===== src/rtl/wts_noise_generator_mc.sv =====
// Multi-channel LFSR noise generator for the wave-table sound core, advanced on the `active` pulse.
// Optional short (127-step) LFSR mode is enabled by defining WTS_NOISE_SHORT_MODE_EN.
module wts_noise_generator_mc #(
  parameter int unsigned FR_W = 5,
  parameter int unsigned NCH  = 5
) (
  input  logic            clk,
  input  logic            reset,
  input  logic            active,
  input  logic [NCH-1:0]  enable,
  input  logic [FR_W-1:0] reg_fr,
  input  logic            reg_fr_wr,
  input  logic            reg_mode,
  input  logic            seed_req,
  output logic [NCH-1:0]  noise,
  output logic            step
);

  localparam int unsigned LFSR_W = 18;
  localparam logic [LFSR_W-1:0] LFSR_SEED = '1;

  logic [FR_W-1:0]   ff_cnt;
  logic [LFSR_W-1:0] ff_noise;
  logic              ff_step;

  logic cnt_end;
  logic do_shift;
  logic fb_long;
  logic fb;
  logic lfsr_out;

  assign cnt_end  = (ff_cnt == '0);
  assign do_shift = active & cnt_end;

  // All-zero lock guard forces a 1 into the register
  assign fb_long = (ff_noise == '0) ? 1'b1 : (ff_noise[17] ^ ff_noise[14]);

`ifdef WTS_NOISE_SHORT_MODE_EN
  logic fb_short;

  assign fb_short = (ff_noise[6:0] == '0) ? 1'b1 : (ff_noise[6] ^ ff_noise[5]);
  assign fb       = reg_mode ? fb_short : fb_long;
  assign lfsr_out = reg_mode ? ff_noise[6] : ff_noise[17];
`else
  logic unused_reg_mode;

  assign unused_reg_mode = reg_mode;
  assign fb              = fb_long;
  assign lfsr_out        = ff_noise[17];
`endif

  // Period divider; a register write restarts it so the next pulse shifts
  always_ff @(posedge clk or posedge reset) begin
    if (reset) begin
      ff_cnt <= '0;
    end else if (reg_fr_wr) begin
      ff_cnt <= '0;
    end else if (active) begin
      ff_cnt <= (cnt_end ? reg_fr : ff_cnt) - FR_W'(1);
    end
  end

  // LFSR state; software reseed overrides a coincident shift
  always_ff @(posedge clk or posedge reset) begin
    if (reset) begin
      ff_noise <= LFSR_SEED;
    end else if (seed_req) begin
      ff_noise <= LFSR_SEED;
    end else if (do_shift) begin
      ff_noise <= {ff_noise[LFSR_W-2:0], fb};
    end
  end

  always_ff @(posedge clk or posedge reset) begin
    if (reset) begin
      ff_step <= 1'b0;
    end else begin
      ff_step <= do_shift & ~seed_req;
    end
  end

  assign step  = ff_step;
  assign noise = ~enable | {NCH{lfsr_out}};

endmodule


===== config.mk =====
export PLATFORM = ihp-sg13g2
export DESIGN_NAME = wts_noise_generator_mc
export DESIGN_NICKNAME = d
export VERILOG_FILES = /design/src/rtl/wts_noise_generator_mc.sv
export SDC_FILE = /design/constraint.sdc
export NUM_CORES = 1
export LEC_CHECK = 0
export BUFFER_PORTS_ARGS = -buffer_cell sg13g2_buf_4
export CAP_MARGIN = 15
export CORE_MARGIN = 24
export CORE_UTILIZATION = 51
export CTS_CLUSTER_SIZE = 6
export DETAILED_ROUTE_END_ITERATION = 12
export PLACE_DENSITY_LB_ADDON = 0.2
export SYNTH_ARGS = -nofsm -noshare
export SYNTH_HDL_FRONTEND = slang
export SYNTH_SLANG_ARGS = --single-unit

===== constraint.sdc =====
create_clock -name clk -period 3.1 [get_ports clk]
set_clock_uncertainty 0.1 [all_clocks]
set_input_delay 0.62 -clock clk [delete_from_list [all_inputs] [get_ports clk]]
set_output_delay 0.62 -clock clk [all_outputs]
set_load 0.02 [all_outputs]

==> Word level (Yosys, flattened, before mapping) <==
Cells that the tools add are included.
{ "op_classes": {"n_reduce_logical": 4, "muxes": 6, "shift": 0, "add_sub_neg": 1, "mul": 0, "order_cmp": 0, "eq_ne": 0, "div": 0, "bitwise": 6} }
{ "ops": {"columns": ["operator", "n"], "rows": [
  ["$mux W18", 2],
  ["$logic_not A18 Y1", 1],
  ["$mux W5", 3],
  ["$logic_not A5 Y1", 1],
  ["$not A5 Y5", 1],
  ["$or A5 B5 Y5", 1],
  ["$sub A5 B1 Y5 const B", 1],
  ["$reduce_bool A2 Y1", 2],
  ["$and A1 B1 Y1", 2],
  ["$mux W1", 1],
  ["$not A1 Y1", 1],
  ["$xor A1 B1 Y1", 1]
]} }
{ "totals": {"reg_bits": 24, "memories": 0, "latch_bits": 0, "output_inout_bits": 6, "word_cells": 20, "mem_bits_ro": 0, "in_bits": 16, "ramBits": 0} }

==> Depth between registers and ports, before layout <==
Gate-level depths: netlist of run 1.
{ "logic_depth": {"ltp_word": 5, "depth_mapped": 6, "depth_no_buf": 4} }

==> Least setup slack after synthesis of run 1 <==
No wires, ideal clock.
{ "synth_path": {"path_type": "input to register", "from": "input port active", "to": "register ff_noise[5]", "t_required_ns": 2.872, "setup_time_ns": 0.128, "slack_ns": 1.631, "path_stages": 5, "path_buffers": 1, "arrival_time_ns": 1.241, "cell_sequence": "nand2b_2 -> nor4_2 -> buf_8 -> nand2_1 -> o21ai_1"} }
{ "synth_between": {"elab_chain_cells": 2} }
{ "synth_lines": {"columns": ["element", "line", "text"], "rows": [
  ["from (decl)", "9", "input logic active,"],
  ["$and A1 B1 Y1", "33", "assign do_shift = active & cnt_end;"],
  ["$reduce_bool A2 Y1 (no line)", null, null],
  ["to (signal assigned)", "70", "ff_noise <= {ff_noise[LFSR_W-2:0], fb};"],
  ["to (decl)", "23", "logic [LFSR_W-1:0] ff_noise;"]
]} }
Every way passes these cells.
A chain may end at the register's enable or synchronous reset.

==> Worst setup path in the final report of run 1 <==
{ "layout_path": {"from": "input port active", "to": "register ff_noise[11]"} }
The elaborated chain is that of the path after synthesis.

==> flow_summary.json, run 1 <==
{
  "outcome": "completed",
  "synth_area_leaders": "dfrbpq_1 54%, nand2_1 9.7%, o21ai_1 8.8%",
  "drc": 0,
  "synthCells": 137,
  "starting_density_pct": 55.1,
  "grt_max_degree": 9,
  "n_antenna_cell": 0,
  "worst_setup_path_start_kind": "input pin",
  "yosysSeqAreaShare_pct": 54.4,
  "first_iter_violations": 58,
  "critPathMostFrequentCell": "buf_1",
  "yosys_warnings": 1,
  "timing.max_slew.rel_slack_pct": 85.0,
  "maxSlewViolCount": 0,
  "crit-reg2reg-capture": "ff_noise[11]",
  "insertion_delay_ps": 200,
  "final_nets": 183,
  "startpoint": "active",
  "finalHoldWorstSlack_ps": 205,
  "finalWeightedCongestion": 0.482,
  "routed-wl-metal4_um": 65,
  "io_buffer_count": 20,
  "cts-root-buf": "buf_2",
  "cp-endpoint": "ff_noise[11]",
  "ys_ff_latch": 24,
  "num_io_pins": 22,
  "total_routing_resource_utilization_after_global_routing_pct": 4.54,
  "syn-cell-area_mm2": 0.00216,
  "critPathKind": "input pin to flop",
  "worstSetupPathDepth": 7,
  "yosys.area_share.xor_xnor_pct": 2.02,
  "die_width_um": 113,
  "fanout_violations": 0,
  "worst_path_dominant_cell_family": "simple AND/OR/NAND/NOR gates",
  "area_growth_syn_to_layout_pct": 15.5,
  "average_detailed_routed_wire_length_per_instance_um": 22.5,
  "die_area_mm2": 0.0128,
  "synth_comb_area_leader": "simple AND/OR/NAND/NOR gates",
  "floorplan.tapcells": 0,
  "ys_types": 22,
  "final_antenna_net_count": 0,
  "placement_rows": 16,
  "viasPerCell": 5.96,
  "floorplan.core_area_mm2": 0.00392,
  "die_height_um": 113,
  "synth_top_flop_cell": "dfrbpq_1",
  "setup_violations": 0,
  "cp_cell_sequence": "buf_4 -> nand2b_2 -> nor3_1 -> or2_1 -> buf_1 -> buf_1 -> o21ai_1",
  "finalWirelength_um": 3710,
  "max_slew.worst_pin.slew_ps": 376,
  "postCtsSetupRepairBufs": 0,
  "timing.critical_path.fanout_max": 8,
  "wl_metal2_um": 2140,
  "antenna_violations_before_repair": 0,
  "post_layout_min_period_ps": 1590,
  "drt_first_pass_iters": 4,
  "synth_simple_gate_area_share_pct": 20.7,
  "cts_buffer_depth": 2,
  "timing.critical_path.arrival_ps": 1580,
  "grt_first_pass_wirelength_um": 6180,
  "postSynthNetCount": 153,
  "hold_violations": 0,
  "cts_hold_buf": 0,
  "total_number_of_vias": 984,
  "clkSinkCount": 24,
  "netlist_top_cells_count": "29 x nand2_1, 24 x dfrbpq_1, 21 x o21ai_1",
  "grt_setup_unrepaired": "false",
  "clkTransAtPathRegs_ps": 60,
  "tns_ps": 0,
  "end_kind": "flop",
  "area_share_of_the_leading_cell_type_in_the_synthesized_netlist_pct": 54.4,
  "fillers": 195,
  "netlist.top_cell.by_area": "dfrbpq_1",
  "timing.reg2reg.worst_path_depth": 6,
  "drive_gt1_share_pct": 17.0,
  "pwr_density_cell_mw_per_mm2": 247,
  "timing.rr.start": "ff_cnt[4]",
  "worst_reg2reg_setup_slack_ps": 1620,
  "cts_htree_levels": 2,
  "dp_hpwl_um": 2990,
  "cts_tree": "done",
  "synth.most_common_cell": "nand2_1",
  "post_synthesis_mux_area_share_pct": 0,
  "critical_path.n_buffers_inverters": 3,
  "number_of_buffers_added_by_the_clock_tree_synthesis_step": 5,
  "post-route-period-util_pct": 51.3,
  "max_cap_violations": 0,
  "min-delay-path-class": "flop to flop",
  "synth_compound_area_share_pct": 15.5,
  "critPathMaxStageDelay_ps": 200,
  "max-vdd-ir-drop_mv": 1.52,
  "grt_remaining_overflow": 0,
  "post_cts_resized": 0,
  "worst-endpoint-required_ps": 3090,
  "dr_wl_metal3_um": 1500,
  "fmax_mhz": 629,
  "total_leakage_power_nw": 102,
  "first_global_vias": 1008,
  "post_synth.cell_area_avg_um2": 15.8,
  "cp_slowest_cell": "or2_1"
}
-- routing by layer --
layer / vias up / track usage (%) / part of all wire, %
Metal1: 529 / - / -
Metal2: 433 / 12.0 / 58
Metal3: 22 / 6.76 / 40
Metal4: 0 / 0 / 1.8
Metal5: - / 0 / 0
-- stage by stage --
stage                     cells  setup slack, ps  cell area (um2)  utilization, %  total power (W)
after floorplan             137             1630             2160               -         0.000506
after global placement      160             1340             2450            62.5         0.000527
after detailed placement    160             1280             2450            62.5         0.000531
after CTS                   165             1510             2500            63.7         0.000618
after global routing        165             1410             2500            63.7         0.000642
final                       165             1510             2500            63.7         0.000616
-- tightest hold or removal path: stages (launching register included) --
cell and delay (ps):
dfrbpq_1 200, nand2_1 40, o21ai_1 40
-- power by group --
group	switching [W]	internal, W	total (W)
sequential	0.0000118	0.000435	0.000447
combinational	0.0000427	0.0000335	0.0000762
clock	0.0000606	0.0000323	0.0000929
-- cell families after synthesis --
| logic type | Yosys count |
|---|---|
| AO/OA/AOI/OAI | 34 |
| AND/OR/NAND/NOR | 52 |
| flip-flops | 24 |
| buffers and inverters | 24 |
| XOR/XNOR | 3 |
-- worst min path at each step --
| stage | startpoint | endpoint | depth (start not counted) |
|---|---|---|---|
| 2_1_floorplan | ff_noise[10] | ff_noise[11] | 2 |
| 3_3_place_gp | ff_noise[13] | ff_noise[14] | 2 |
| 3_5_place_dp | ff_noise[13] | ff_noise[14] | 2 |
| 4_1_cts | ff_noise[7] | ff_noise[8] | 2 |
| 5_1_grt | ff_noise[9] | ff_noise[10] | 2 |
| 6_report | ff_noise[7] | ff_noise[8] | 2 |
-- cell type report --
cell class,instances,area (um2),share of cell area (%)
flip-flops and latches,24,1180,47.1
multi-input cells,89,826,33.1
repair buffers,27,341,13.7
inverters,20,109,4.36
clock buffers,5,45.4,1.82
-- placed cells by master (no fill, tap or decap), drive strengths merged --
master  synthesis  final
and2            1      1
nor3            3      3
xor2            1      1
dfrbpq         24     24
a221oi          3      3
a21o            3      3
xnor2           2      2
inv            20     20
or3             2      2
o21ai          21     21
a21oi           7      7
or2             2      2
nor2b           1      1
nand2b          1      1
buf             4     32
nand4           4      4
nor4            3      3
nor2            6      6
nand2          29     29
-- flip-flops by register name, indices dropped and copies added, names as in the netlist --
name      flops
ff_noise     18
step          1
ff_cnt        5
No activity file was read; power rests on OpenSTA's default activity.
==> run 2, diff against run 1 <==
--- a/config.mk
+++ b/config.mk
@@ -5,6 +5,7 @@
 export SDC_FILE = /design/constraint.sdc
 export NUM_CORES = 1
 export LEC_CHECK = 0
+export ABC_AREA = 1
 export BUFFER_PORTS_ARGS = -buffer_cell sg13g2_buf_4
 export CAP_MARGIN = 15
 export CORE_MARGIN = 24
==> constraint.sdc (replaced) <==
create_clock -name clk -period 1.53 [get_ports clk]
set_clock_uncertainty 0.1 [all_clocks]
set_input_delay 0.306 -clock clk [delete_from_list [all_inputs] [get_ports clk]]
set_output_delay 0.306 -clock clk [all_outputs]
set_load 0.02 [all_outputs]
==> run 2 against run 1 <==
  * Routed wire length decreased by 5.2%
  * Critical endpoint is now ff_noise[0]
  * Core utilization shrank 0.55 points
  * Largest power group unchanged
  * Non-clock buffer count fell by 2
  * Synthesized cell count down 1.5%
  * Worst hold slack gained 14 ps
  * Largest cell class unchanged
  * Power rose by 150%
  * Design area down 2.3%
  * Critical path depth up 1
  * Clock-buffer cell count stayed put
  * Setup slack got worse by 1200 ps
  * Combinational power grew to 4.9 times the previous value
==> flow_summary.json, run 2 <==
{
  "cts_tree": "done",
  "worst-endpoint-required_ps": 1490,
  "cts_buffer_depth": 2,
  "final_design_instance_area_without_fill_mm2": 0.00244,
  "floorplan.tapcells": 0,
  "number_of_buffers_added_by_the_clock_tree_synthesis_step": 5,
  "min-delay-path-class": "flop to flop",
  "grt_max_degree": 9,
  "end_kind": "flop",
  "total_number_of_vias": 946,
  "netlist_top_cells_count": "35 x nand2_1, 24 x dfrbpq_1, 23 x o21ai_1",
  "critPathMaxStageDelay_ps": 220,
  "cts-root-buf": "buf_2",
  "clkTransAtPathRegs_ps": 70,
  "synth.most_common_cell": "nand2_1",
  "first_global_vias": 986,
  "viasPerCell": 5.80,
  "net-switching-power_w": 0.000388,
  "part_of_the_total_power_dissipated_in_combinational_logic_pct": 24.4,
  "clkSinkCount": 24,
  "average_detailed_routed_wire_length_per_instance_um": 21.6,
  "timing.critical_path.fanout_max": 7,
  "area_share_of_the_leading_cell_type_in_the_synthesized_netlist_pct": 56.1,
  "postCtsSetupRepairBufs": 0,
  "postSynthNetCount": 151,
  "timing.rr.start": "ff_cnt[4]",
  "synth_top_flop_cell": "dfrbpq_1",
  "final_nets": 181,
  "synth_area_leaders": "dfrbpq_1 56%, nand2_1 12%, o21ai_1 10%",
  "post_synth.cell_area_avg_um2": 15.5,
  "max-vdd-ir-drop_mv": 10.7,
  "die_height_um": 112,
  "post_cts_resized": 0,
  "num_io_pins": 22,
  "syn-cell-area_mm2": 0.00210,
  "intPower_w": 0.00114,
  "timing.critical_path.arrival_ps": 1170,
  "netlist.top_cell.by_area": "dfrbpq_1",
  "outcome": "completed",
  "worst_path_dominant_cell_family": "simple AND/OR/NAND/NOR gates",
  "drc": 0,
  "die_width_um": 112,
  "ys_ff_latch": 24,
  "io_buffer_count": 20,
  "cp_slowest_cell": "dfrbpq_1",
  "starting_density_pct": 54.3,
  "die_area_mm2": 0.0126,
  "setup_violations": 0,
  "dp_hpwl_um": 2830,
  "n_antenna_cell": 0,
  "finalWeightedCongestion": 0.572,
  "post-route-period-util_pct": 78.9,
  "insertion_delay_ps": 190,
  "drt_first_pass_iters": 4,
  "placement_rows": 16,
  "cts_hold_buf": 0,
  "hold_violations": 0,
  "final_common_cell": "nand2_1",
  "final_antenna_net_count": 0,
  "max_slew.worst_pin.slew_ps": 265,
  "largest-register": "ff_noise",
  "fillers": 202,
  "largest_reg_flops": 18,
  "place_area_mm2": 0.00239,
  "first_iter_violations": 48,
  "grt_use_metal2_pct": 10.3,
  "yosysSeqAreaShare_pct": 56.1,
  "startpoint": "ff_cnt[4]",
  "total_routing_resource_utilization_after_global_routing_pct": 4.20,
  "gr-usage-metal3_pct": 6.93,
  "post_layout_min_period_ps": 1210,
  "power.sequential.fraction_pct": 63.4,
  "total_power_w": 0.00152,
  "min-delay-start": "ff_noise[15]",
  "synthCells": 135,
  "pwr_density_cell_mw_per_mm2": 625,
  "share_clk_of_total_power_pct": 12.2,
  "power_switching_share_pct": 25.4,
  "cts_htree_levels": 2,
  "critical_path.n_buffers_inverters": 1,
  "yosys_warnings": 1,
  "fmax_mhz": 828,
  "grt_first_pass_wirelength_um": 5820,
  "area_growth_syn_to_layout_pct": 16.4,
  "grt_remaining_overflow": 0,
  "global_route.peak_usage_layer": "Metal2",
  "cp_cell_sequence": "nor3_2 -> nand2_2 -> nor2_2 -> nor2_1 -> buf_1 -> nor2_1 -> nand2_1 -> o21ai_1",
  "fanout_violations": 0,
  "tns_ps": 0,
  "worst_setup_path_start_kind": "flop",
  "timing.max_slew.rel_slack_pct": 89.4,
  "drive_gt1_share_pct": 23.3,
  "layout_common_cells": "35 x nand2_1, 24 x dfrbpq_1, 23 x o21ai_1",
  "antenna_violations_before_repair": 0,
  "grt.metal4_usage_pct": 0,
  "total_leakage_power_nw": 102,
  "grt_setup_unrepaired": "false",
  "finalHoldWorstSlack_ps": 219,
  "ys_types": 19,
  "max_cap_violations": 0,
  "floorplan.core_area_mm2": 0.00386,
  "critPathKind": "flop to flop",
  "finalWirelength_um": 3510,
  "maxSlewViolCount": 0,
  "critPathMostFrequentCell": "nor2_1"
}
## run 2: layer usage
layer   vias to the layer above  wire (um)
Metal1                      508          -
Metal2                      423       1760
Metal3                       15       1700
Metal4                        0         57
Metal5                        -          0
## run 2: cell type report
cell class	instances	area, um2	area share [%]
sequential	24	1180	48.2
multi-input combinational	87	766	31.4
timing repair buffer	25	327	13.4
inverter	22	125	5.13
clock buffer	5	45.4	1.86
## run 2: tightest hold or removal path, stage by stage (launching register included)
cell and delay (ps):
dfrbpq_1 210, nand2_1 50, o21ai_1 40
## run 2: per-stage QoR
stage | setup slack [ps] | utilization, % | cells
2_1_floorplan | 507 | - | 135
3_3_place_gp | 294 | 62.0 | 158
3_5_place_dp | 279 | 62.0 | 158
4_1_cts | 326 | 63.2 | 163
5_1_grt | 202 | 63.2 | 163
6_report | 323 | 63.2 | 163
## run 2: path summary, 6_finish.rpt
check,to,cells past startpoint,slack (ps)
worst max-delay path,ff_noise[0],8,320
worst min-delay path,ff_noise[15],2,220
worst max register to register,ff_noise[0],8,320
worst min register to register,ff_noise[15],2,220
max in group asynchronous,ff_noise[16],3,670
min in group asynchronous,ff_noise[14],2,350
## run 2: logic make-up after synthesis
family	share of synthesized area (%)
and+or+nand+nor	23.6
AOI/OAI and AO/OA	12.2
DFF	56.1
buffers and inverters	7.36
xor gates and xnor gates	0.693
## run 2: power groups by stage
stage          Combinational (W)  Clock [W]  Sequential (W)
2_1_floorplan           0.000287          0        0.000978
3_5_place_dp            0.000368          0        0.000982
3_3_place_gp            0.000358          0        0.000982
4_1_cts                 0.000370   0.000188        0.000967
6_report                0.000372   0.000186        0.000967
5_1_grt                 0.000423   0.000207        0.000973
==> run 3, diff against run 2 <==
==> constraint.sdc (replaced) <==
create_clock -name clk -period 1.2 [get_ports clk]
set_clock_uncertainty 0.1 [all_clocks]
set_input_delay 0.24 -clock clk [delete_from_list [all_inputs] [get_ports clk]]
set_output_delay 0.24 -clock clk [all_outputs]
set_load 0.02 [all_outputs]
==> run 3 against run 2 <==
  * Sequential share of layout area shrank 0.43 points
  * Core utilization rose by 0.56 points
  * Sequential power up 28%
  * Cell count is 1.2% higher
  * Critical path type unchanged
  * Via count grew 1.4%
  * Power increased by 28%
  * Clock-buffer cell count unchanged
  * First-iteration DRC count increased by 56%
  * Design area rose by 0.89%
  * Die area unchanged
  * Maximum frequency is 10% higher
  * Highest routed layer unchanged
  * Critical path depth is 2 lower
==> flow_summary.json, run 3 (same netlist as run 2, synthesis figures left out) <==
{
  "outcome": "completed",
  "cp_cell_sequence": "nor3_2 -> nand2_2 -> nor2_2 -> nand2_2 -> buf_1 -> o21ai_1",
  "cts_buffer_depth": 2,
  "clkTransAtPathRegs_ps": 70,
  "hold_violations": 0,
  "final_antenna_net_count": 0,
  "pwr_density_cell_mw_per_mm2": 793,
  "floorplan.core_area_mm2": 0.00386,
  "worst-endpoint-required_ps": 1160,
  "end_kind": "flop",
  "timing.max_slew.rel_slack_pct": 92.8,
  "largest_reg_flops": 18,
  "min_path_cells": 4,
  "viasPerCell": 5.81,
  "grt_first_pass_wirelength_um": 5800,
  "worst_path_dominant_cell_family": "simple AND/OR/NAND/NOR gates",
  "num_io_pins": 22,
  "critical_path.n_buffers_inverters": 1,
  "maxSlewViolCount": 0,
  "cp-endpoint": "ff_noise[4]",
  "critPathMaxStageDelay_ps": 230,
  "worst_reg2reg_setup_slack_ps": 100,
  "total_leakage_power_nw": 99.2,
  "setup_violations": 0,
  "cts_htree_levels": 2,
  "grt_setup_unrepaired": "false",
  "finalWirelength_um": 3630,
  "cts_tree": "done",
  "min-delay-path-class": "input pin to flop",
  "critPathMostFrequentCell": "nand2_2",
  "die_width_um": 112,
  "floorplan.tapcells": 0,
  "total_number_of_vias": 959,
  "placement_rows": 16,
  "grt_remaining_overflow": 0,
  "dp_hpwl_um": 2970,
  "timing.critical_path.fanout_max": 5,
  "post_layout_min_period_ps": 1100,
  "drc": 0,
  "tns_ps": 0,
  "number_of_buffers_added_by_the_clock_tree_synthesis_step": 5,
  "total_routing_resource_utilization_after_global_routing_pct": 4.22,
  "first_global_vias": 972,
  "fanout_violations": 0,
  "starting_density_pct": 54.3,
  "final_common_cell": "nand2_1",
  "timing.reg2reg.worst_path_depth": 6,
  "critPathKind": "flop to flop",
  "antenna_violations_before_repair": 0,
  "startpoint": "ff_cnt[4]",
  "max-vdd-ir-drop_mv": 31.0,
  "max_slew.worst_pin.slew_ps": 181,
  "worstSetupPathDepth": 6,
  "first_iter_violations": 75,
  "final_nets": 183,
  "drt_first_pass_iters": 4,
  "layout_common_cells": "35 x nand2_1, 24 x dfrbpq_1, 23 x o21ai_1",
  "clkSinkCount": 24,
  "finalWeightedCongestion": 0.572,
  "area_growth_syn_to_layout_pct": 17.4,
  "die_height_um": 112,
  "cts_hold_buf": 0,
  "insertion_delay_ps": 190,
  "finalHoldWorstSlack_ps": 178,
  "crit-reg2reg-capture": "ff_noise[4]",
  "average_detailed_routed_wire_length_per_instance_um": 22.0,
  "drive_gt1_share_pct": 24.8,
  "timing.critical_path.arrival_ps": 1060,
  "worst_setup_path_start_kind": "flop",
  "die_area_mm2": 0.0126,
  "io_buffer_count": 20,
  "largest-register": "ff_noise",
  "cts-root-buf": "buf_2",
  "cp_slowest_cell": "dfrbpq_1",
  "fmax_mhz": 911,
  "grt_max_degree": 9,
  "post-route-period-util_pct": 91.4,
  "max_cap_violations": 0,
  "timing.rr.start": "ff_cnt[4]",
  "n_antenna_cell": 0
}
==> run 3: cell count changes in the layout (fill, tap and decap cells not counted), sizes merged <==
cell and delta:
buf +2
==> run 3: routing by layer <==
| layer | up-vias | GRT usage (%) | wire length [um] |
|---|---|---|---|
| Metal1 | 511 | - | - |
| Metal2 | 429 | 10.0 | 1810 |
| Metal3 | 19 | 7.19 | 1730 |
| Metal4 | 0 | 0 | 82 |
| Metal5 | - | 0 | 0 |
==> run 3: cell type report <==
type                            instances  area, um2
Inverter                               22        125
Fill cell                             202       1400
Sequential cell                        24       1180
Timing Repair Buffer                   27        345
Multi-Input combinational cell         87        769
Clock buffer                            5       45.4
==> run 3: per-stage QoR <==
stage	power [W]	setup slack [ps]	instance area [um2]	util, %	instances
floorplan	0.00161	243	2100	-	135
global placement	0.00172	109	2410	62.5	160
detailed placement	0.00173	88.9	2410	62.5	160
CTS	0.00196	85.8	2460	63.6	165
global route	0.00205	34.9	2460	63.7	165
finish	0.00195	103	2460	63.7	165
==> run 3: what timing repair did <==
| action | CTS | global route |
|---|---|---|
| hold endpoints to repair | 0 | 0 |
| resized for setup | 0 | 1 |
| setup buffers | 0 | 0 |
| endpoints found under the setup margin | 0 | 4 |
==> run 3: how the worst min path moves through the flow <==
stage,startpoint,to,slack (ps)
3_5_place_dp,ff_noise[8],ff_noise[9],200
3_3_place_gp,ff_noise[1],ff_noise[1],190
4_1_cts,active,ff_cnt[4],170
2_1_floorplan,ff_noise[3],ff_noise[3],180
6_report,active,ff_cnt[3],180
5_1_grt,reg_fr_wr,ff_cnt[0],170
==> run 3: worst reg2reg max path, stage by stage (launching register included) <==
cell and delay, ps:
dfrbpq_1 230, nor3_2 120, nand2_2 100, nor2_2 100, nand2_2 80, buf_1 130
o21ai_1 110
==> run 3: report_power, final <==
part | switching (W) | internal [W] | total (W)
clock | 0.000152 | 0.0000834 | 0.000236
combinational | 0.000299 | 0.000181 | 0.000481
sequential | 0.0000439 | 0.00119 | 0.00124
